This design was run with a modified .lib file in place of the original IHP SG13G2 PDK's. Gate delays, capacitances and power were changed (see the excerpt below), so these are not the results of the original IHP SG13G2. The PDK's .lef, .gds and wire RC files are unchanged.

===== src/rtl/pixel_unpack.sv =====
// pixel_unpack: pops 48-bit words (two 24-bit pixels) from a show-ahead
// pixel FIFO and streams one pixel per cycle in raster order, tagging
// start-of-frame and end-of-line, with frame geometry from the attribute bus.

`ifndef ATTRMAX
`define ATTRMAX 31
`endif

module pixel_unpack (
    input  logic                clk,
    input  logic                reset,
    input  logic                start,
    input  logic [`ATTRMAX:0]   attr,
    input  logic [47:0]         fifodo,
    input  logic                fifoempty,
    output logic                fiforden,
    input  logic                pxready,
    output logic                pxvalid,
    output logic [23:0]         pxdata,
    output logic                pxsof,
    output logic                pxeol,
    output logic                done,
    output logic                underflow,
    output logic                busy
);

    typedef enum logic [0:0] {
        IDLE = 1'b0,
        RUN  = 1'b1
    } state_t;

    // Pixel halves of the FIFO head word: index 0 is the earlier pixel.
    logic [23:0] word_pix [2];

    genvar gi;
    generate
        for (gi = 0; gi < 2; gi++) begin : g_split
            assign word_pix[gi] = fifodo[gi*24 +: 24];
        end
    endgenerate

    // Geometry as seen on the attribute bus right now.
    logic [15:0] attr_hact;
    logic [15:0] attr_vact;
    logic        attr_ok;

    assign attr_hact = attr[31:16];
    assign attr_vact = attr[15:0];
    assign attr_ok   = (attr_hact != 16'd0) && (attr_vact != 16'd0);

    state_t      state_reg,       state_next;
    logic [15:0] hact_m1_reg,     hact_m1_next;
    logic [15:0] vact_m1_reg,     vact_m1_next;
    logic [15:0] x_reg,           x_next;
    logic [15:0] y_reg,           y_next;
    logic [23:0] hold_reg,        hold_next;
    logic        hold_valid_reg,  hold_valid_next;
    logic        last_loaded_reg, last_loaded_next;
    logic        pxvalid_reg,     pxvalid_next;
    logic [23:0] pxdata_reg,      pxdata_next;
    logic        pxsof_reg,       pxsof_next;
    logic        pxeol_reg,       pxeol_next;
    logic        done_reg,        done_next;
    logic        underflow_reg,   underflow_next;

    // Per-cycle decode of the output slot and current raster position.
    logic        out_accept;
    logic        out_free;
    logic        at_eol;
    logic        at_last;
    logic        pop_req;
    logic        load;
    logic [23:0] load_pix;

    assign out_accept = pxvalid_reg && pxready;
    assign out_free   = !pxvalid_reg || pxready;
    assign at_eol     = (x_reg == hact_m1_reg);
    assign at_last    = at_eol && (y_reg == vact_m1_reg);

    // Next-state logic: frame control, pixel sourcing and raster advance.
    always_comb begin
        state_next       = state_reg;
        hact_m1_next     = hact_m1_reg;
        vact_m1_next     = vact_m1_reg;
        x_next           = x_reg;
        y_next           = y_reg;
        hold_next        = hold_reg;
        hold_valid_next  = hold_valid_reg;
        last_loaded_next = last_loaded_reg;
        pxvalid_next     = pxvalid_reg;
        pxdata_next      = pxdata_reg;
        pxsof_next       = pxsof_reg;
        pxeol_next       = pxeol_reg;
        done_next        = 1'b0;
        underflow_next   = underflow_reg;
        pop_req          = 1'b0;
        load             = 1'b0;
        load_pix         = 24'd0;

        case (state_reg)
            IDLE: begin
                pxvalid_next = 1'b0;
                if (start && attr_ok) begin
                    hact_m1_next     = attr_hact - 16'd1;
                    vact_m1_next     = attr_vact - 16'd1;
                    x_next           = 16'd0;
                    y_next           = 16'd0;
                    hold_valid_next  = 1'b0;
                    last_loaded_next = 1'b0;
                    underflow_next   = 1'b0;
                    state_next       = RUN;
                end
            end

            RUN: begin
                // The final pixel leaving the output register completes the frame.
                if (out_accept && last_loaded_reg) begin
                    done_next = 1'b1;
                end

                if (start) begin
                    // Restart: drop whatever is in flight and begin a fresh frame.
                    pxvalid_next     = 1'b0;
                    hold_valid_next  = 1'b0;
                    last_loaded_next = 1'b0;
                    if (attr_ok) begin
                        hact_m1_next   = attr_hact - 16'd1;
                        vact_m1_next   = attr_vact - 16'd1;
                        x_next         = 16'd0;
                        y_next         = 16'd0;
                        underflow_next = 1'b0;
                    end else begin
                        state_next = IDLE;
                    end
                end else if (out_accept && last_loaded_reg) begin
                    pxvalid_next = 1'b0;
                    state_next   = IDLE;
                end else if (out_free) begin
                    if (last_loaded_reg) begin
                        pxvalid_next = 1'b0;
                    end else if (hold_valid_reg) begin
                        load            = 1'b1;
                        load_pix        = hold_reg;
                        hold_valid_next = 1'b0;
                    end else if (!fifoempty) begin
                        pop_req   = 1'b1;
                        load      = 1'b1;
                        load_pix  = word_pix[0];
                        hold_next = word_pix[1];
                        // A word whose first pixel ends the line carries no
                        // second pixel; lines always start on a fresh word.
                        hold_valid_next = !at_eol;
                    end else begin
                        pxvalid_next   = 1'b0;
                        underflow_next = 1'b1;
                    end
                end

                if (load) begin
                    pxvalid_next = 1'b1;
                    pxdata_next  = load_pix;
                    pxsof_next   = (x_reg == 16'd0) && (y_reg == 16'd0);
                    pxeol_next   = at_eol;
                    if (at_eol) begin
                        x_next = 16'd0;
                        if (at_last) begin
                            last_loaded_next = 1'b1;
                        end else begin
                            y_next = y_reg + 16'd1;
                        end
                    end else begin
                        x_next = x_reg + 16'd1;
                    end
                end
            end

            default: begin
                state_next = IDLE;
            end
        endcase
    end

    // State and datapath registers with synchronous reset.
    always_ff @(posedge clk) begin
        if (reset) begin
            state_reg       <= IDLE;
            hact_m1_reg     <= 16'd0;
            vact_m1_reg     <= 16'd0;
            x_reg           <= 16'd0;
            y_reg           <= 16'd0;
            hold_reg        <= 24'd0;
            hold_valid_reg  <= 1'b0;
            last_loaded_reg <= 1'b0;
            pxvalid_reg     <= 1'b0;
            pxdata_reg      <= 24'd0;
            pxsof_reg       <= 1'b0;
            pxeol_reg       <= 1'b0;
            done_reg        <= 1'b0;
            underflow_reg   <= 1'b0;
        end else begin
            state_reg       <= state_next;
            hact_m1_reg     <= hact_m1_next;
            vact_m1_reg     <= vact_m1_next;
            x_reg           <= x_next;
            y_reg           <= y_next;
            hold_reg        <= hold_next;
            hold_valid_reg  <= hold_valid_next;
            last_loaded_reg <= last_loaded_next;
            pxvalid_reg     <= pxvalid_next;
            pxdata_reg      <= pxdata_next;
            pxsof_reg       <= pxsof_next;
            pxeol_reg       <= pxeol_next;
            done_reg        <= done_next;
            underflow_reg   <= underflow_next;
        end
    end

    // The pop strobe is combinational; keep it quiet while reset is held.
    assign fiforden  = pop_req && !reset;
    assign pxvalid   = pxvalid_reg;
    assign pxdata    = pxdata_reg;
    assign pxsof     = pxsof_reg;
    assign pxeol     = pxeol_reg;
    assign done      = done_reg;
    assign underflow = underflow_reg;
    assign busy      = (state_reg == RUN);

endmodule


===== config.mk =====
export PLATFORM = ihp-sg13g2
export DESIGN_NAME = pixel_unpack
export DESIGN_NICKNAME = d
export VERILOG_FILES = /design/src/rtl/pixel_unpack.sv
export SDC_FILE = /design/constraint.sdc
export NUM_CORES = 1
export LEC_CHECK = 0
export ABC_AREA = 1
export BUFFER_PORTS_ARGS = -buffer_cell sg13g2_buf_2
export CAP_MARGIN = 20
export CORE_MARGIN = 22
export CORE_UTILIZATION = 45
export CTS_CLUSTER_DIAMETER = 40
export DETAILED_ROUTE_END_ITERATION = 10
export HOLD_SLACK_MARGIN = 0.06
export LIB_FILES = /design/modified/sg13g2_stdcell_typ_1p20V_25C.lib
export PLACE_DENSITY = 0.67
export SYNTH_ARGS = -nofsm -noshare
export SYNTH_HDL_FRONTEND = slang
export SYNTH_SLANG_ARGS = --single-unit

===== constraint.sdc =====
create_clock -name clk -period 3.5 [get_ports clk]
set_input_delay 0.525 -clock clk [delete_from_list [all_inputs] [get_ports clk]]
set_output_delay 0.525 -clock clk [all_outputs]
set_load 0.03 [all_outputs]

===== ihp-sg13g2_excerpts/config.mk =====
# Excerpt of ihp-sg13g2/config.mk
# The design's config.mk overrides what is set with ?=.
export DONT_USE_CELLS += \
sg13g2_lgcp_1 \
sg13g2_sighold \
sg13g2_slgcp_1 \
sg13g2_dfrbp_2
export CORE_MARGIN ?= 17.5
export PLACE_DENSITY ?= 0.65
export MIN_ROUTING_LAYER    ?= Metal2
export MAX_ROUTING_LAYER    ?= Metal5

===== ihp-sg13g2_excerpts/tech.lef =====
# Excerpt of ihp-sg13g2/lef/sg13g2_tech.lef
LAYER Metal2
  TYPE ROUTING ;
  DIRECTION VERTICAL ;
  PITCH 0.48 ;
  WIDTH 0.20 ;
END Metal2
LAYER Metal3
  TYPE ROUTING ;
  DIRECTION HORIZONTAL ;
  PITCH 0.42 ;
  WIDTH 0.20 ;
END Metal3
LAYER Metal4
  TYPE ROUTING ;
  DIRECTION VERTICAL ;
  PITCH 0.48 ;
  WIDTH 0.20 ;
END Metal4
LAYER Metal5
  TYPE ROUTING ;
  DIRECTION HORIZONTAL ;
  PITCH 0.42 ;
  WIDTH 0.20 ;
END Metal5
# Excerpt of ihp-sg13g2/lef/sg13g2_stdcell.lef
SITE CoreSite
  CLASS CORE ;
  SIZE 0.48 BY 3.78 ;
END CoreSite

===== ihp-sg13g2_excerpts/setRC.tcl =====
# Excerpt of ihp-sg13g2/setRC.tcl
# kohm/um and pF/um, for estimates until the routed wires are extracted.
set_layer_rc -layer Metal2 -resistance 2.53519E-03 -capacitance 1.69121E-04
set_layer_rc -layer Metal3 -resistance 1.54329E-03 -capacitance 1.82832E-04
set_layer_rc -layer Metal4 -resistance 6.31424E-04 -capacitance 1.66454E-04
set_layer_rc -layer Metal5 -resistance 6.84051E-04 -capacitance 8.57431E-05
set_wire_rc -signal -resistance 2.07259E-03 -capacitance 1.73072E-04
set_wire_rc -clock -resistance 2.48603E-03 -capacitance 1.44812E-04

===== ihp-sg13g2_excerpts/modified/cells.lib =====
/* modified .lib (not the original values) */
/* An excerpt, not the whole library; the values are the modified ones that the flow read. Cells:
   for some kinds of gate, the type with the most instances after synthesis of the first run. Some
   cells of the worst setup path after synthesis of the first run are included. Some of that path's
   arcs have their delay table, with only the index points near the path's slews and loads. Further
   tables are examples, with their first few index points only. Other cells, attributes and tables
   are omitted. */
/* /design/modified/sg13g2_stdcell_typ_1p20V_25C.lib (modified) */
library (sg13g2_stdcell_typ_1p20V_25C) {
  delay_model : table_lookup;
  capacitive_load_unit (1,pf);
  leakage_power_unit : "1pW";
  time_unit : "1ns";
  voltage_unit : "1V";
  nom_voltage : 1.2;
  power_lut_template (POWER_7x7ds1) {
    variable_1 : input_transition_time;
    variable_2 : total_output_net_capacitance;
  }
  lu_table_template (TIMING_DELAY_7x7ds1) {
    variable_1 : input_net_transition;
    variable_2 : total_output_net_capacitance;
  }
  power_lut_template (passive_POWER_7x1ds1) {
    variable_1 : input_transition_time;
  }
  cell (sg13g2_a21oi_1) {
    area : 9.072;
    cell_leakage_power : 100.74;
    pin (Y) {
      direction : "output";
      function : "!((A1*A2)+B1)";
      max_capacitance : 0.3;
      timing () {
        related_pin : "A1";
        timing_sense : negative_unate;
        timing_type : combinational;
        cell_rise (TIMING_DELAY_7x7ds1) {
          index_1 ("0.0186, 0.0966");
          index_2 ("0.001, 0.0234, 0.039");
          values ( \
            "0.0539467, 0.205508, 0.309046", \
            "0.083545, 0.242836, 0.346862" \
          );
        }
      }
      internal_power () {
        related_pin : "B1";
        rise_power (POWER_7x7ds1) {
          index_1 ("0.0186, 0.0966, 0.174");
          index_2 ("0.001, 0.0234, 0.039");
          values ( \
            "0.00196225, 0.00235377, 0.00231765", \
            "0.00191024, 0.00213601, 0.00217803", \
            "0.00204499, 0.00206903, 0.00212109" \
          );
        }
      }
    }
    pin (A1) {
      direction : "input";
      capacitance : 0.00304406;
      rise_capacitance : 0.00301578;
      fall_capacitance : 0.00307234;
    }
    pin (A2) {
      direction : "input";
      capacitance : 0.00307998;
      rise_capacitance : 0.00312678;
      fall_capacitance : 0.00303319;
    }
    pin (B1) {
      direction : "input";
      capacitance : 0.00290707;
      rise_capacitance : 0.00297829;
      fall_capacitance : 0.00283587;
    }
  }
  cell (sg13g2_and4_1) {
    area : 14.5152;
    cell_leakage_power : 113.932;
    pin (X) {
      direction : "output";
      function : "(A*B*C*D)";
      max_capacitance : 0.3;
      timing () {
        related_pin : "A";
        timing_sense : positive_unate;
        timing_type : combinational;
        cell_rise (TIMING_DELAY_7x7ds1) {
          index_1 ("0.0186, 0.0966, 0.174");
          index_2 ("0.001, 0.0234");
          values ( \
            "0.226428, 0.391334", \
            "0.286281, 0.452552", \
            "0.335166, 0.503261" \
          );
        }
      }
    }
    pin (A) {
      direction : "input";
      capacitance : 0.00293851;
      rise_capacitance : 0.00292194;
      fall_capacitance : 0.00295509;
    }
    pin (B) {
      direction : "input";
      capacitance : 0.00309478;
      rise_capacitance : 0.00313752;
      fall_capacitance : 0.00305202;
    }
    pin (C) {
      direction : "input";
      capacitance : 0.00308908;
      rise_capacitance : 0.00314336;
      fall_capacitance : 0.00303479;
    }
    pin (D) {
      direction : "input";
      capacitance : 0.00309895;
      rise_capacitance : 0.00316494;
      fall_capacitance : 0.00303294;
    }
  }
  cell (sg13g2_buf_1) {
    area : 7.2576;
    cell_leakage_power : 81.6346;
    pin (X) {
      direction : "output";
      function : "A";
      max_capacitance : 0.3;
    }
    pin (A) {
      direction : "input";
      capacitance : 0.00262553;
      rise_capacitance : 0.00265957;
      fall_capacitance : 0.0025915;
    }
  }
  cell (sg13g2_buf_4) {
    area : 14.5152;
    pin (X) {
      direction : "output";
      function : "A";
      max_capacitance : 1.2;
      timing () {
        related_pin : "A";
        timing_sense : positive_unate;
        timing_type : combinational;
        cell_fall (TIMING_DELAY_7x7ds1) {
          index_1 ("0.0966, 0.174, 0.3294");
          index_2 ("0.001, 0.0936");
          values ( \
            "0.182717, 0.302051", \
            "0.227881, 0.351032", \
            "0.292149, 0.424165" \
          );
        }
      }
    }
    pin (A) {
      direction : "input";
      capacitance : 0.00429449;
      rise_capacitance : 0.00447667;
      fall_capacitance : 0.00411233;
    }
  }
  cell (sg13g2_dfrbpq_1) {
    area : 48.9888;
    cell_leakage_power : 398.202;
    pin (Q) {
      direction : "output";
      function : "IQ";
      max_capacitance : 0.3;
      timing () {
        related_pin : "CLK";
        timing_sense : non_unate;
        timing_type : rising_edge;
        cell_rise (TIMING_DELAY_7x7ds1) {
          index_1 ("0.0186, 0.0966");
          index_2 ("0.001, 0.0234, 0.039");
          values ( \
            "0.192264, 0.272514, 0.325793", \
            "0.238476, 0.319433, 0.372855" \
          );
        }
      }
    }
    pin (CLK) {
      direction : "input";
      capacitance : 0.00274198;
      rise_capacitance : 0.00293966;
      fall_capacitance : 0.00251136;
      internal_power () {
        rise_power (passive_POWER_7x1ds1) {
          index_1 ("0.0186, 0.0966");
          values ( \
            "0.0166807, 0.0160974" \
          );
        }
      }
    }
    pin (D) {
      direction : "input";
      capacitance : 0.00140542;
      rise_capacitance : 0.00139543;
      fall_capacitance : 0.00141542;
    }
    pin (RESET_B) {
      direction : "input";
      capacitance : 0.00503579;
      rise_capacitance : 0.00504562;
      fall_capacitance : 0.0050276;
    }
    ff (IQ,IQN) {
      clear : "RESET_B'";
      clocked_on : "CLK";
      next_state : "D";
    }
  }
  cell (sg13g2_inv_1) {
    area : 5.4432;
    cell_leakage_power : 41.5821;
    pin (Y) {
      direction : "output";
      function : "!(A)";
      max_capacitance : 0.3;
      timing () {
        related_pin : "A";
        timing_sense : negative_unate;
        timing_type : combinational;
        cell_rise (TIMING_DELAY_7x7ds1) {
          index_1 ("0.0186, 0.0966");
          index_2 ("0.001, 0.0234, 0.039");
          values ( \
            "0.0329035, 0.135835, 0.205019", \
            "0.0637334, 0.203806, 0.275747" \
          );
        }
      }
    }
    pin (A) {
      direction : "input";
      capacitance : 0.00375636;
      rise_capacitance : 0.00382415;
      fall_capacitance : 0.00368858;
    }
  }
  cell (sg13g2_nand2_1) {
    area : 7.2576;
    cell_leakage_power : 51.1847;
    pin (Y) {
      direction : "output";
      function : "!(A*B)";
      max_capacitance : 0.3;
    }
    pin (A) {
      direction : "input";
      capacitance : 0.00256848;
      rise_capacitance : 0.0026056;
      fall_capacitance : 0.00253136;
    }
    pin (B) {
      direction : "input";
      capacitance : 0.00265053;
      rise_capacitance : 0.00275547;
      fall_capacitance : 0.00254558;
    }
  }
  cell (sg13g2_nand2_2) {
    area : 10.8864;
    pin (Y) {
      direction : "output";
      function : "!(A*B)";
      max_capacitance : 0.6;
      timing () {
        related_pin : "A";
        timing_sense : negative_unate;
        timing_type : combinational;
        cell_rise (TIMING_DELAY_7x7ds1) {
          index_1 ("0.0186, 0.0966, 0.174");
          index_2 ("0.001, 0.0468");
          values ( \
            "0.0243293, 0.103165", \
            "0.0463766, 0.153929", \
            "0.0570293, 0.193926" \
          );
        }
      }
    }
    pin (A) {
      direction : "input";
      capacitance : 0.00497654;
      rise_capacitance : 0.00505896;
      fall_capacitance : 0.00489414;
    }
    pin (B) {
      direction : "input";
      capacitance : 0.00508469;
      rise_capacitance : 0.00529756;
      fall_capacitance : 0.00487182;
    }
  }
  cell (sg13g2_nand4_1) {
    area : 10.8864;
    pin (Y) {
      direction : "output";
      function : "!(A*B*C*D)";
      max_capacitance : 0.3;
      timing () {
        related_pin : "A";
        timing_sense : negative_unate;
        timing_type : combinational;
        cell_fall (TIMING_DELAY_7x7ds1) {
          index_1 ("0.0186, 0.0966, 0.174, 0.3294");
          index_2 ("0.001, 0.0234");
          values ( \
            "0.0679992, 0.28109", \
            "0.0991077, 0.320706", \
            "0.121027, 0.360267", \
            "0.152397, 0.431761" \
          );
        }
      }
    }
    pin (A) {
      direction : "input";
      capacitance : 0.00255522;
      rise_capacitance : 0.0025832;
      fall_capacitance : 0.00252723;
    }
    pin (B) {
      direction : "input";
      capacitance : 0.0026792;
      rise_capacitance : 0.00276521;
      fall_capacitance : 0.00259318;
    }
    pin (C) {
      direction : "input";
      capacitance : 0.00269587;
      rise_capacitance : 0.00279319;
      fall_capacitance : 0.00259855;
    }
    pin (D) {
      direction : "input";
      capacitance : 0.00266941;
      rise_capacitance : 0.00277793;
      fall_capacitance : 0.0025609;
    }
  }
  cell (sg13g2_nor2_1) {
    area : 7.2576;
    cell_leakage_power : 106.971;
    pin (Y) {
      direction : "output";
      function : "!(A+B)";
      max_capacitance : 0.3;
    }
    pin (A) {
      direction : "input";
      capacitance : 0.0040441;
      rise_capacitance : 0.0040062;
      fall_capacitance : 0.00408201;
    }
    pin (B) {
      direction : "input";
      capacitance : 0.00388235;
      rise_capacitance : 0.00398038;
      fall_capacitance : 0.0037843;
    }
  }
  cell (sg13g2_nor2b_2) {
    area : 12.7008;
    pin (Y) {
      direction : "output";
      function : "!(A+!B_N)";
      max_capacitance : 0.6;
      timing () {
        related_pin : "A";
        timing_sense : negative_unate;
        timing_type : combinational;
        cell_rise (TIMING_DELAY_7x7ds1) {
          index_1 ("0.0186, 0.0966, 0.174, 0.3294");
          index_2 ("0.001, 0.0468, 0.078");
          values ( \
            "0.0399385, 0.216993, 0.33422", \
            "0.0666969, 0.262916, 0.380324", \
            "0.0802142, 0.306569, 0.425651", \
            "0.0989968, 0.381763, 0.513283" \
          );
        }
      }
    }
    pin (A) {
      direction : "input";
      capacitance : 0.00754329;
      rise_capacitance : 0.00775121;
      fall_capacitance : 0.00733539;
    }
    pin (B_N) {
      direction : "input";
      capacitance : 0.00356503;
      rise_capacitance : 0.00362428;
      fall_capacitance : 0.00350577;
    }
  }
  cell (sg13g2_o21ai_1) {
    area : 9.072;
    cell_leakage_power : 83.5824;
    pin (Y) {
      direction : "output";
      function : "!((A1+A2)*B1)";
      max_capacitance : 0.3;
      timing () {
        related_pin : "A1";
        timing_sense : negative_unate;
        timing_type : combinational;
        cell_rise (TIMING_DELAY_7x7ds1) {
          index_1 ("0.0186, 0.0966");
          index_2 ("0.001, 0.0234, 0.039");
          values ( \
            "0.0828835, 0.277297, 0.41042", \
            "0.118232, 0.31748, 0.450953" \
          );
        }
      }
      internal_power () {
        related_pin : "B1";
        rise_power (POWER_7x7ds1) {
          index_1 ("0.0186, 0.0966, 0.174");
          index_2 ("0.001, 0.0234, 0.039");
          values ( \
            "0.00146722, 0.00191215, 0.00190555", \
            "0.00133435, 0.00170767, 0.00174143", \
            "0.00146281, 0.00158234, 0.00170048" \
          );
        }
      }
    }
    pin (A1) {
      direction : "input";
      capacitance : 0.00306811;
      rise_capacitance : 0.0031524;
      fall_capacitance : 0.00298382;
    }
    pin (A2) {
      direction : "input";
      capacitance : 0.00303995;
      rise_capacitance : 0.00321006;
      fall_capacitance : 0.00286983;
    }
    pin (B1) {
      direction : "input";
      capacitance : 0.00292076;
      rise_capacitance : 0.00300265;
      fall_capacitance : 0.00283887;
    }
  }
  cell (sg13g2_or2_1) {
    area : 9.072;
    cell_leakage_power : 75.8307;
    pin (X) {
      direction : "output";
      function : "(A+B)";
      max_capacitance : 0.3;
      timing () {
        related_pin : "A";
        timing_sense : positive_unate;
        timing_type : combinational;
        cell_rise (TIMING_DELAY_7x7ds1) {
          index_1 ("0.0186, 0.0966");
          index_2 ("0.001, 0.0234");
          values ( \
            "0.116115, 0.252022", \
            "0.192673, 0.329658" \
          );
        }
      }
    }
    pin (A) {
      direction : "input";
      capacitance : 0.00259219;
      rise_capacitance : 0.00258227;
      fall_capacitance : 0.0026021;
    }
    pin (B) {
      direction : "input";
      capacitance : 0.00241198;
      rise_capacitance : 0.00246641;
      fall_capacitance : 0.00235753;
    }
  }
  cell (sg13g2_tiehi) {
    area : 7.2576;
    cell_leakage_power : 41.8076;
    pin (L_HI) {
      direction : "output";
      function : "1";
    }
  }
  cell (sg13g2_xnor2_1) {
    area : 14.5152;
    cell_leakage_power : 259.04;
    pin (Y) {
      direction : "output";
      function : "!(A^B)";
      max_capacitance : 0.3;
      timing () {
        related_pin : "A";
        timing_sense : non_unate;
        timing_type : combinational;
        cell_rise (TIMING_DELAY_7x7ds1) {
          index_1 ("0.0186, 0.0966");
          index_2 ("0.001, 0.0234");
          values ( \
            "0.100633, 0.344868", \
            "0.151585, 0.404379" \
          );
        }
      }
    }
    pin (A) {
      direction : "input";
      capacitance : 0.00584666;
      rise_capacitance : 0.00588118;
      fall_capacitance : 0.00581214;
    }
    pin (B) {
      direction : "input";
      capacitance : 0.00529184;
      rise_capacitance : 0.00531399;
      fall_capacitance : 0.00526969;
    }
  }
}

(results with the modified .lib)
---- Yosys cells after proc, flatten, opt, wreduce, memory -nomap -nowiden ----
Cells that the tools add are included.
operators by class
  shift operators ......................... 0
  divide/modulo/power cells ............... 0
  $mul .................................... 0
  add/subtract/negate cells ............... 4
  mux-type cells .......................... 74
  equality and inequality tests ........... 16
  $lt $le $gt $ge ......................... 0
  bitwise operators ....................... 6
  reductions and logical operators ........ 23
operators by type and width
  kind                     number
  $mux W16                 16
  $mux W24                 6
  $pmux W16 S2             4
  $mux W1                  43
  $add A16 B1 Y16 const B  2
  $eq A16 B16 Y1           2
  $logic_not A16 Y1        2
  $reduce_bool A16 Y1      2
  $sub A16 B1 Y16 const B  2
  $ne A3 B3 Y1 const B     5
  $reduce_and A7 Y1        2
  $ne A6 B3 Y1 const B     2
  $pmux W1 S2              5
  $ne A3 B2 Y1 const B     3
  $reduce_and A3 Y1        3
  $logic_and A1 B1 Y1      7
  $ne A2 B2 Y1 const B     3
  $not A1 Y1               6
  $ne A5 B2 Y1 const B     1
  $reduce_and A4 Y1        1
  $logic_not A1 Y1         3
  $reduce_and A2 Y1        1
  $reduce_or A2 Y1         1
  $logic_or A1 B1 Y1       1
word-level totals
  bits in registers ....................... 120
  input bits .............................. 85
  logic and storage cells ................. 137
  bits in writable memories ............... 0
  memories kept ........................... 0
  output and inout port bits .............. 31
  bits in latches ......................... 0
  bits in read-only memories .............. 0

---- Logic depth before layout (Yosys ltp) ----
Gate-level depths: netlist of the first run.
  word-level depth ........................ 9
  gate-level depth with buffers ........... 18
  gate-level depth less buffers ........... 17

---- Worst setup path before layout of the first run ----
No wires, ideal clock.
  path type ............................... input to register
  start point ............................. in attr[3]
  end point ............................... reg y_reg[8]
  stages .................................. 14
  data arrival time ....................... 2,614 ps
  buffers on the path ..................... 3
  slack ................................... 724 ps
  library setup time ...................... 162 ps
  path through ............................ inv_1 -> nand4_1 -> buf_4 -> nor2b_2 -> nand4_1 -> nor2b_2 -> nand4_1 -> nor2b_2 -> nand3_1 -> nand2_2 -> buf_16 -> nand2_2 -> buf_8 -> nor3_2
between the ends
  word-level cells in the longest chain between the ends .. 8
ends and longest elaborated chain
  item                   RTL line  source
  start, declared        13        input logic [`ATTRMAX:0] attr,
  $reduce_bool A16 Y1 *  49        assign attr_ok = (attr_hact != 16'd0) && (attr_vact != 16'd0);
  $logic_and A1 B1 Y1 *  49
  $mux W16               126       if (attr_ok) begin
  $mux W16               121       if (start) begin
  $mux W16               166       if (at_last) begin
  $mux W16               164       if (at_eol) begin
  $mux W16               159       if (load) begin
  $pmux W16 S2           100       case (state_reg)
  end signal, assigned   205       y_reg <= y_next;
  end, declared          55        logic [15:0] y_reg, y_next;
Every way passes the cells marked *; elsewhere a longest branch is shown, timed or not.
A chain may end at the register's enable or synchronous reset.

---- Worst setup path in the final report of the first run ----
  start point ............................. in attr[16]
  end point ............................... reg hact_m1_reg[7]
between the ends
  word-level cells in the longest chain between the ends .. 5
ends and longest elaborated chain
  item                                                     RTL line  source
  branches (longest 5 deep; another with $sub A16 B1 Y16)  --
  end signal, assigned                                     202       hact_m1_reg <= hact_m1_next;
  end, declared                                            52        logic [15:0] hact_m1_reg, hact_m1_next;
Several ways; the timed one is not identified. The select of a mux whose other input is x is not followed.

---- Cells and area after synthesis of the first run, for the excerpt's cell types ----
cells by type
  library cell                   number  area (µm²)
  dfrbpq_1                       120     5,878.7
  a21oi_1                        113     1,025.1
  inv_1                          95      517.1
  o21ai_1                        93      843.7
  nand2_1                        67      486.3
  nor2_1                         41      297.6
  xnor2_1                        36      522.5
  buf_1                          30      217.7
  nand4_1                        19      206.8
  buf_4                          3       43.5
  nor2b_2                        3       38.1
  nand2_2                        2       21.8
  and4_1                         1       14.5
  or2_1                          1       9.1
  tiehi                          1       7.3
  types not in the excerpt (17)  154     1,675.6
  total                          779     11,805.4

---- Worst setup path after synthesis of the first run, arc by arc ----
No wires, ideal clock.
launch
  path type ............................... input to register
  arrival at the input port ............... 0.5250 ns
arc by arc
  library cell  timing arc  transitions   slew at the input (ns)  fanout  load capacitance (pF)  arc delay (ns)  output arrival (ns)
  inv_1         A to Y      fall to rise  0.0000                  2       0.0087                 0.0578          0.5828
  nand4_1       C to Y      rise to fall  0.0631                  1       0.0041                 0.1415          0.7243
  buf_4         A to X      fall to fall  0.1049                  4       0.0189                 0.2107          0.9350
  nor2b_2       A to Y      fall to rise  0.0590                  2       0.0066                 0.0765          1.0115
  nand4_1       A to Y      rise to fall  0.0679                  4       0.0173                 0.2467          1.2582
  nor2b_2       A to Y      fall to rise  0.2651                  3       0.0097                 0.1406          1.3988
  nand4_1       A to Y      rise to fall  0.1227                  3       0.0163                 0.2619          1.6607
  nor2b_2       A to Y      fall to rise  0.2588                  3       0.0092                 0.1364          1.7971
  nand3_1       A to Y      rise to fall  0.1189                  1       0.0049                 0.1198          1.9169
  nand2_2       A to Y      fall to rise  0.0962                  1       0.0201                 0.0911          2.0080
  buf_16        A to X      rise to rise  0.0754                  10      0.0933                 0.1865          2.1944
  nand2_2       A to Y      rise to fall  0.0716                  5       0.0245                 0.1199          2.3143
  buf_8         A to X      fall to fall  0.1125                  10      0.0427                 0.2202          2.5345
  nor3_2        C to Y      fall to rise  0.0631                  1       0.0014                 0.0798          2.6143
at the end point
  data arrival time ....................... 2.6143 ns
  required time ........................... 3.3380 ns
  slack ................................... 0.7238 ns

(results with the modified .lib)
==> metrics.md, run 1 <==
| Metric | Value |
|---|---|
| P&R area growth vs syn | 37.47% |
| ANT nets after route | 0 |
| First-pass GRT wire length | between 40,000 and 50,000 um |
| Worst r2r path cells | 13 |
| CP Launch Point | attr[16] |
| Die Y | roughly 210 um |
| Row count | 42 |
| Maximum vdd drop | ~3.2 mV |
| Drc violations | 0 |
| Via density | between 5 and 6 |
| Initial DRC Count | about 180 |
| Clk sinks | 120 |
| # fillers | 1,346 |
| Netlist cell types | 32 |
| F_max | between 300 and 400 MHz |
| CP required | between 4000 and 5000 ps |
| # H-tree levels | 5 |
| Total track usage | around 8.5% |
| Post-Route Skew | between 5 and 6 ps |
| Io pins | about 120 |
| Avg Cell Area, Syn | ~15 um^2 |
| Die ar. | about 42,000 um^2 |
| Top_reg_cell synth | dfrbpq_1 |
| Root Buffer | buf_8 |
| Synth top area cells | dfrbpq_1 (50%), a21oi_1 (8.7%), o21ai_1 (7.1%) |
| Fin util | roughly 63% |
| Post-DP HPWL | slightly below 20,000 um |
| Status | complete, but fails checks |
| Number of global-route vias before repair | about 6,600 |
| Pins over their fanout limit | 1 |
| Crit-path leading delay family | simple AND/OR/NAND/NOR gates |
| WP buf/inv | 5 |
| Final worst slack | 290.2 ps |
| Cell area after placement | 13,750 um^2 |
| Initial core utilization | between 40% and 50% |
| Seq/Total Area, Yosys | about half |
| Crit path kind | input pin to flop |
| Reg2reg setup slack | ~500 ps |
| CORE AREA | 25,680 um^2 |
| Chip width | roughly 210 um |
| Crit-path max FO | 8 |
| Later-pin clock latency in the skew report | roughly 820 ps |
| Pleak | a little over 0.5 uW |
| CTS tree | built |
| Worst setup path endpoint | hact_m1_reg[7] |
| Crit end category | flop |
| Yosys reg bits | 120 |
| Final Cell Area | ~16,000 um^2 |
| Critical path launch point type | input pin |
| Final setup viols | 0 |
| Detailed Routing Iterations Pass 1 | 4 |
| Period Utilization, post-route | between 90% and 100% |
| Total gr overflow | 0 |
| Port bufs | 115 |
| Pre-CTS setup slack | 148.1 ps |
| Ys Warns | 1 |
| Final wirelength | ~26,000 um |
| Clock buffer depth | 3 |
| Worst r2r dst | y_reg[7] |
| Clk pin slew, worst setup/hold paths | approximately 50 ps |
| Initial antenna violation count | 0 |
| Per-cell routed wire length | ~23 um |
| Setup TNS | 0 ps |
| Post-CTS Setup Bufs | 0 |
| Cells after Synth | slightly below 800 |
| Slew Limit Headroom | between 80 and 90% |
| Number of cells on the critical path | 17 |
| Cell Chain, Critical Path | dlygate4sd3_1 -> buf_2 -> nor3_2 -> nand2b_1 -> nor2_1 -> nand2b_2 -> nor2_2 -> nand3_1 -> nor2_2 -> nand4_1 -> nand2_1 -> inv_1 -> nand2_2 -> buf_2 -> buf_1 -> o21ai_1 -> a21oi_1 |
| Hold Crit Class | input pin to flop |
| Share of cells above drive strength 1 | between 10% and 20% |
| Pin slew with the least headroom to its limit | a little over 400 ps |
| Tmin final | 3210 ps |
| Area leader, netlist | dfrbpq_1 |
| GPL Wtd Cong | around 0.56 |
| CP Data Arrival Time | around 3900 ps |
| CTS Buf Count | just under 50 |
| ANT cells | 0 |
| CP max-delay cell | dlygate4sd3_1 |
| Failing checks | fanout limit |
| Final hold violation count | 0 |
| Worst reg2reg startpoint | x_reg[0] |
| Slew Viols, Final | 0 |
| Pwr/cell area | around 370 nW/um^2 |
| # Taps | 0 |
| Max stage delay on crit path | approximately 660 ps |
| MaxCap Viol Count | 0 |
| Mapped Area | ~12,000 um^2 |
| Share of the synthesized area in the top cell type | 49.80% |
| RSZ-0062 raised after global routing | yes |
| Via count | ~6,200 |
| Hold WS | around 89 ps |
| Net count reported at finish | around 1,200 |
| Largest net degree at the start of global routing | 17 |
[layer usage]
metal,wire length [um],global-route usage [%],up-vias
Metal3,12680,14.59,86
Metal5,22,0,-
Metal4,460,0.1785,2
Metal1,-,-,3338
Metal2,13190,19.84,2822
[cells in the final DEF, fill, tap and decap left out, drive strengths merged]
cell	synthesis	routed
nor2b	13	13
nor4	8	8
or2	1	1
xnor2	36	36
tiehi	1	120
a21oi	113	113
nand2	69	69
buf	44	239
nand4	19	19
dlygate4sd3	0	54
dfrbpq	120	120
a221oi	1	1
xor2	5	5
o21ai	93	93
nand3	49	49
nand2b	24	24
nand3b	3	3
nor2	44	44
and4	1	1
inv	96	96
nor3	13	13
a22oi	25	25
a21o	1	1
[logic make-up (layout without fill, tap and decap cells)]
| logic type | Yosys count | in the layout | share of synthesized area (%) |
|---|---|---|---|
| other | 1 | 120 | 0.06148 |
| buffers and inverters | 140 | 389 | 8.760 |
| AOI/OAI and AO/OA | 233 | 233 | 18.36 |
| and+or+nand+nor | 244 | 244 | 17.98 |
| xor gates and xnor gates | 41 | 41 | 5.041 |
| DFF | 120 | 120 | 49.80 |
[cell usage after synthesis, types with 2 or more instances]
master / count
nor2b_1: 10
nor2_1: 41
nand2_1: 67
nor2_2: 3
nor2b_2: 3
o21ai_1: 93
nand2_2: 2
buf_1: 30
xor2_1: 5
dfrbpq_1: 120
nor3_1: 11
a21oi_1: 113
nand2b_1: 23
buf_8: 7
buf_2: 3
a22oi_1: 25
nand4_1: 19
nor4_1: 8
inv_1: 95
nand3b_1: 3
xnor2_1: 36
buf_4: 3
nand3_1: 49
nor3_2: 2
[worst min-delay path by stage]
| stage | start | to | cells after the start | slack (ps) |
|---|---|---|---|---|
| finish | attr[21] | hact_m1_reg[5] | 3 | 90 |
| floorplan | hold_reg[14] | hold_reg[14] | 2 | 350 |
| global route | attr[21] | hact_m1_reg[5] | 3 | 90 |
| CTS | attr[21] | hact_m1_reg[5] | 3 | 70 |
| global placement | hold_reg[14] | hold_reg[14] | 2 | 370 |
| detailed placement | hold_reg[14] | hold_reg[14] | 2 | 370 |
[final cells by class]
class,instances,area (um^2),area share (%)
clock buffers,57,1577,9.715
inverters,96,535.2,3.298
multi-input cells,518,4886,30.11
repair buffers,236,2482,15.29
tie cells,120,870.9,5.366
flip-flops and latches,120,5879,36.22
[power breakdown]
part	switching, uW	internal (uW)
Combinational	148	164
Clock	584	2140
Sequential	23.1	2880
Total	755	5180
[stage by stage]
stage                     total power (uW)  instances
after floorplan                       3091        898
after global placement                3191       1036
after detailed placement              3193       1036
after CTS                             5949       1147
after global routing                  6070       1147
final                                 5934       1147
[worst min-delay path, stage by stage]
cell     delay [ps]
buf_2           110
xnor2_1         160
a21oi_1          70
[timing repair]
action	4_1_cts	5_1_grt
setup endpoints to repair	0	10
resized for setup	0	4
endpoints found under the hold margin	55	0
hold buffers	54	0
Note: power is estimated with default switching activity, not from simulation.
==> inputs of run 2 (changes only) <==
--- a/config.mk
+++ b/config.mk
@@ -14,7 +14,7 @@
 export DETAILED_ROUTE_END_ITERATION = 10
 export HOLD_SLACK_MARGIN = 0.06
 export LIB_FILES = /design/modified/sg13g2_stdcell_typ_1p20V_25C.lib
-export PLACE_DENSITY = 0.67
+export PLACE_DENSITY = 0.66
 export SYNTH_ARGS = -nofsm -noshare
 export SYNTH_HDL_FRONTEND = slang
 export SYNTH_SLANG_ARGS = --single-unit
(results with the modified .lib)
==> run 2 against run 1 <==
  * The flow still finishes with violations (fanout limit)
  * Largest cell class unchanged
  * Critical endpoint is now hact_m1_reg[9]
  * Critical path depth stayed put
  * Final cell count grew 0.44%
  * Worst setup slack got worse by 83 ps
  * Sequential power is essentially flat
  * Clock skew rose by 2.6 ps
  * Routed wire length is 0.47% higher
  * Core utilization hardly changed
  * Global-route usage rose by 0.053 points
  * Combinational power decreased by 1%
  * Total power shrank 0.12%
  * Worst hold slack improved by 3.2 ps
  * First-iteration DRC count grew 24%
==> metrics.md, run 2 (synthesized netlist as in run 1, its figures left out) <==
| Metric | Value |
|---|---|
| Clk sinks | 120 (unchanged) |
| Crit-path max FO | 8 (unchanged) |
| Initial antenna violation count | 0 (unchanged) |
| Clock buffer depth | 3 (unchanged) |
| ANT nets after route | 0 (unchanged) |
| WP buf/inv | 5 (unchanged) |
| Crit-path leading delay family | simple AND/OR/NAND/NOR gates |
| Share of cells above drive strength 1 | 17.01% (+0.36 points) |
| CP required | 4140 ps (-20 ps) |
| CTS Buf Count | 49 (unchanged) |
| Commonest non-fill, non-tap cell in the layout | buf_2 |
| Net count reported at finish | 1,231 (+0.41%) |
| Via count | 6,212 (-0.58%) |
| Worst reg2reg startpoint | x_reg[0] |
| Initial core utilization | 45.97% (unchanged) |
| Total track usage | 8.562% (+0.053 points) |
| Initial DRC Count | 225 (+24%) |
| Clk pin slew, worst setup/hold paths | 40 ps (about the same) |
| Multi-input gate area | 4890 um^2 (about the same) |
| Reg2reg setup slack | 560 ps (+60 ps) |
| Hold Startpoint | pxready |
| Slew Limit Headroom | 81.30% (-2.3 points) |
| Hold Crit Depth | 3 (unchanged) |
| Io pins | 116 (unchanged) |
| Storage cell area | 5879 um^2 (unchanged) |
| Sw Ratio | 12.71% (about the same) |
| Final worst slack | 207.6 ps (-82.59 ps) |
| Per-cell routed wire length | 22.98 um (about the same) |
| Metal4 routed WL | 483 um (+5.0%) |
| # Taps | 0 (unchanged) |
| Crit path kind | input pin to flop |
| Row count | 42 (unchanged) |
| Comb power frac | 5.2% (about the same) |
| Maximum vdd drop | 8.458 mV (+160%) |
| CORE AREA | 25,680 um^2 (unchanged) |
| Number of cells on the critical path | 17 (unchanged) |
| Later-pin clock latency in the skew report | 810 ps (about the same) |
| Design Power | 5927 uW (-0.12%) |
| Pre-CTS setup slack | 71.56 ps (-76.56 ps) |
| Int Pwr | 5173 uW (-0.11%) |
| # H-tree levels | 5 (unchanged) |
| Number of global-route vias before repair | 6,650 (+0.20%) |
| Pleak | 0.5210 uW (+0.46%) |
| Clock share of power | 45.8% (about the same) |
| Post-DP HPWL | 19,320 um (-0.74%) |
| Final setup viols | 0 (unchanged) |
| Root Buffer | buf_8 |
| Die Y | 206.0 um (unchanged) |
| Final wirelength | 26,470 um (+0.47%) |
| Max stage delay on crit path | 680 ps (+20 ps) |
| Crit end category | flop |
| F_max | 303.7 MHz (-2.5%) |
| Hold WS | 91.68 ps (+3.161 ps) |
| Post-Route Skew | 7.816 ps (+2.572 ps) |
| First-pass GRT wire length | 41,820 um (+0.68%) |
| Cell Chain, Critical Path | dlygate4sd3_1 -> buf_2 -> nor3_2 -> nand2b_1 -> nor2_1 -> nand2b_2 -> nor2_2 -> nand3_1 -> nor2_2 -> nand4_1 -> nand2_1 -> inv_1 -> nand2_2 -> buf_2 -> buf_1 -> nand2_1 -> a21oi_1 |
| Critical path launch point type | input pin |
| Worst r2r dst | y_reg[7] |
| CP max-delay cell | dlygate4sd3_1 |
| Largest net degree at the start of global routing | 17 (unchanged) |
| Most frequent cells in the layout | buf_2 (133), dfrbpq_1 (120), tiehi (120) |
| ANT cells | 0 (unchanged) |
| Failing checks | fanout limit |
| # fillers | 1,321 (-1.9%) |
| Detailed Routing Iterations Pass 1 | 4 (unchanged) |
| Via density | 5.392 (-1.0%) |
| Hold Crit Class | input pin to flop |
| Endpoint, Worst Hold | done |
| Status | complete, but fails checks |
| Pins over their fanout limit | 1 (unchanged) |
| WL Metal3 | 12,360 um (-2.5%) |
| Total gr overflow | 0 (unchanged) |
| P&R area growth vs syn | 37.42% (about the same) |
| RSZ-0062 raised after global routing | yes |
| Drc violations | 0 (unchanged) |
| Final hold violation count | 0 (unchanged) |
| Switching Power | 753.1 uW (-0.20%) |
| Period Utilization, post-route | 94.07% (+2.4 points) |
| Tmin final | 3292 ps (+82.58 ps) |
| MaxCap Viol Count | 0 (unchanged) |
| Part of the power in registers | 49.0% (about the same) |
| Worst r2r path cells | 13 (unchanged) |
| CTS tree | built |
| Die ar. | 42,430 um^2 (unchanged) |
| Chip width | 206.0 um (unchanged) |
| Metal2 WL | 13,620 um (+3.3%) |
| Pin slew with the least headroom to its limit | 468.9 ps (+58.65 ps) |
| Post-CTS Setup Bufs | 0 (unchanged) |
| Pwr/cell area | 365.3 nW/um^2 (about the same) |
| Port bufs | 115 (unchanged) |
| Slew Viols, Final | 0 (unchanged) |
| GPL Wtd Cong | 0.5550 (-1.2%) |
| CP Data Arrival Time | 3930 ps (+60 ps) |
run 2: repair_timing:
item,4_1_cts,5_1_grt
gates resized for setup,0,8
hold buffers,54,0
setup endpoints to repair,0,24
endpoints found under the hold margin,55,0
run 2: power groups by stage:
stage / clock network (uW) / logic (uW) / registers (uW)
4_1_cts: 2730 / 302 / 2900
3_5_place_dp: 0 / 247 / 2940
5_1_grt: 2830 / 338 / 2900
6_report: 2720 / 308 / 2900
2_1_floorplan: 0 / 143 / 2950
3_3_place_gp: 0 / 245 / 2940
run 2: per-layer routing:
metal | global-route usage, % | part of all wire (%) | vias to the layer above
Metal1 | - | - | 3356
Metal2 | 20.57 | 51 | 2764
Metal3 | 14.31 | 47 | 92
Metal4 | 0.05249 | 1.8 | 0
Metal5 | 0 | 0 | -
run 2: final cells by class:
type	instances	area share, %
timing repair buffer	241	15.24
sequential	120	36.23
inverter	96	3.299
multi-input combinational	518	30.14
clock buffer	57	9.718
tie	120	5.368
run 2: metrics by stage:
step	util [%]	std cells	area, um^2	TNS (ps)
after floorplan	-	898	12670	0
final	63.18	1152	16220	0
after detailed placement	53.53	1041	13750	0
after global placement	53.50	1040	13740	0
after CTS	63.10	1152	16200	0
after global routing	63.18	1152	16220	-7.614
run 2: worst max path at each step:
stage	from	endpoint
CTS	attr[16]	hact_m1_reg[9]
global placement	attr[16]	hact_m1_reg[9]
detailed placement	attr[16]	hact_m1_reg[9]
global route	attr[16]	hact_m1_reg[9]
finish	attr[16]	hact_m1_reg[9]
floorplan	attr[3]	y_reg[8]
run 2: worst register-to-register path, stage by stage (launching register included):
cell	delay, ps
dfrbpq_1	320
xnor2_1	250
nand4_1	200
nor2_1	300
nand3_1	170
nor2_1	320
inv_1	250
nor2_1	200
nand2_1	170
nor2_1	240
nand3_1	170
nand2b_1	80
nand2_1	70
nor2_1	70
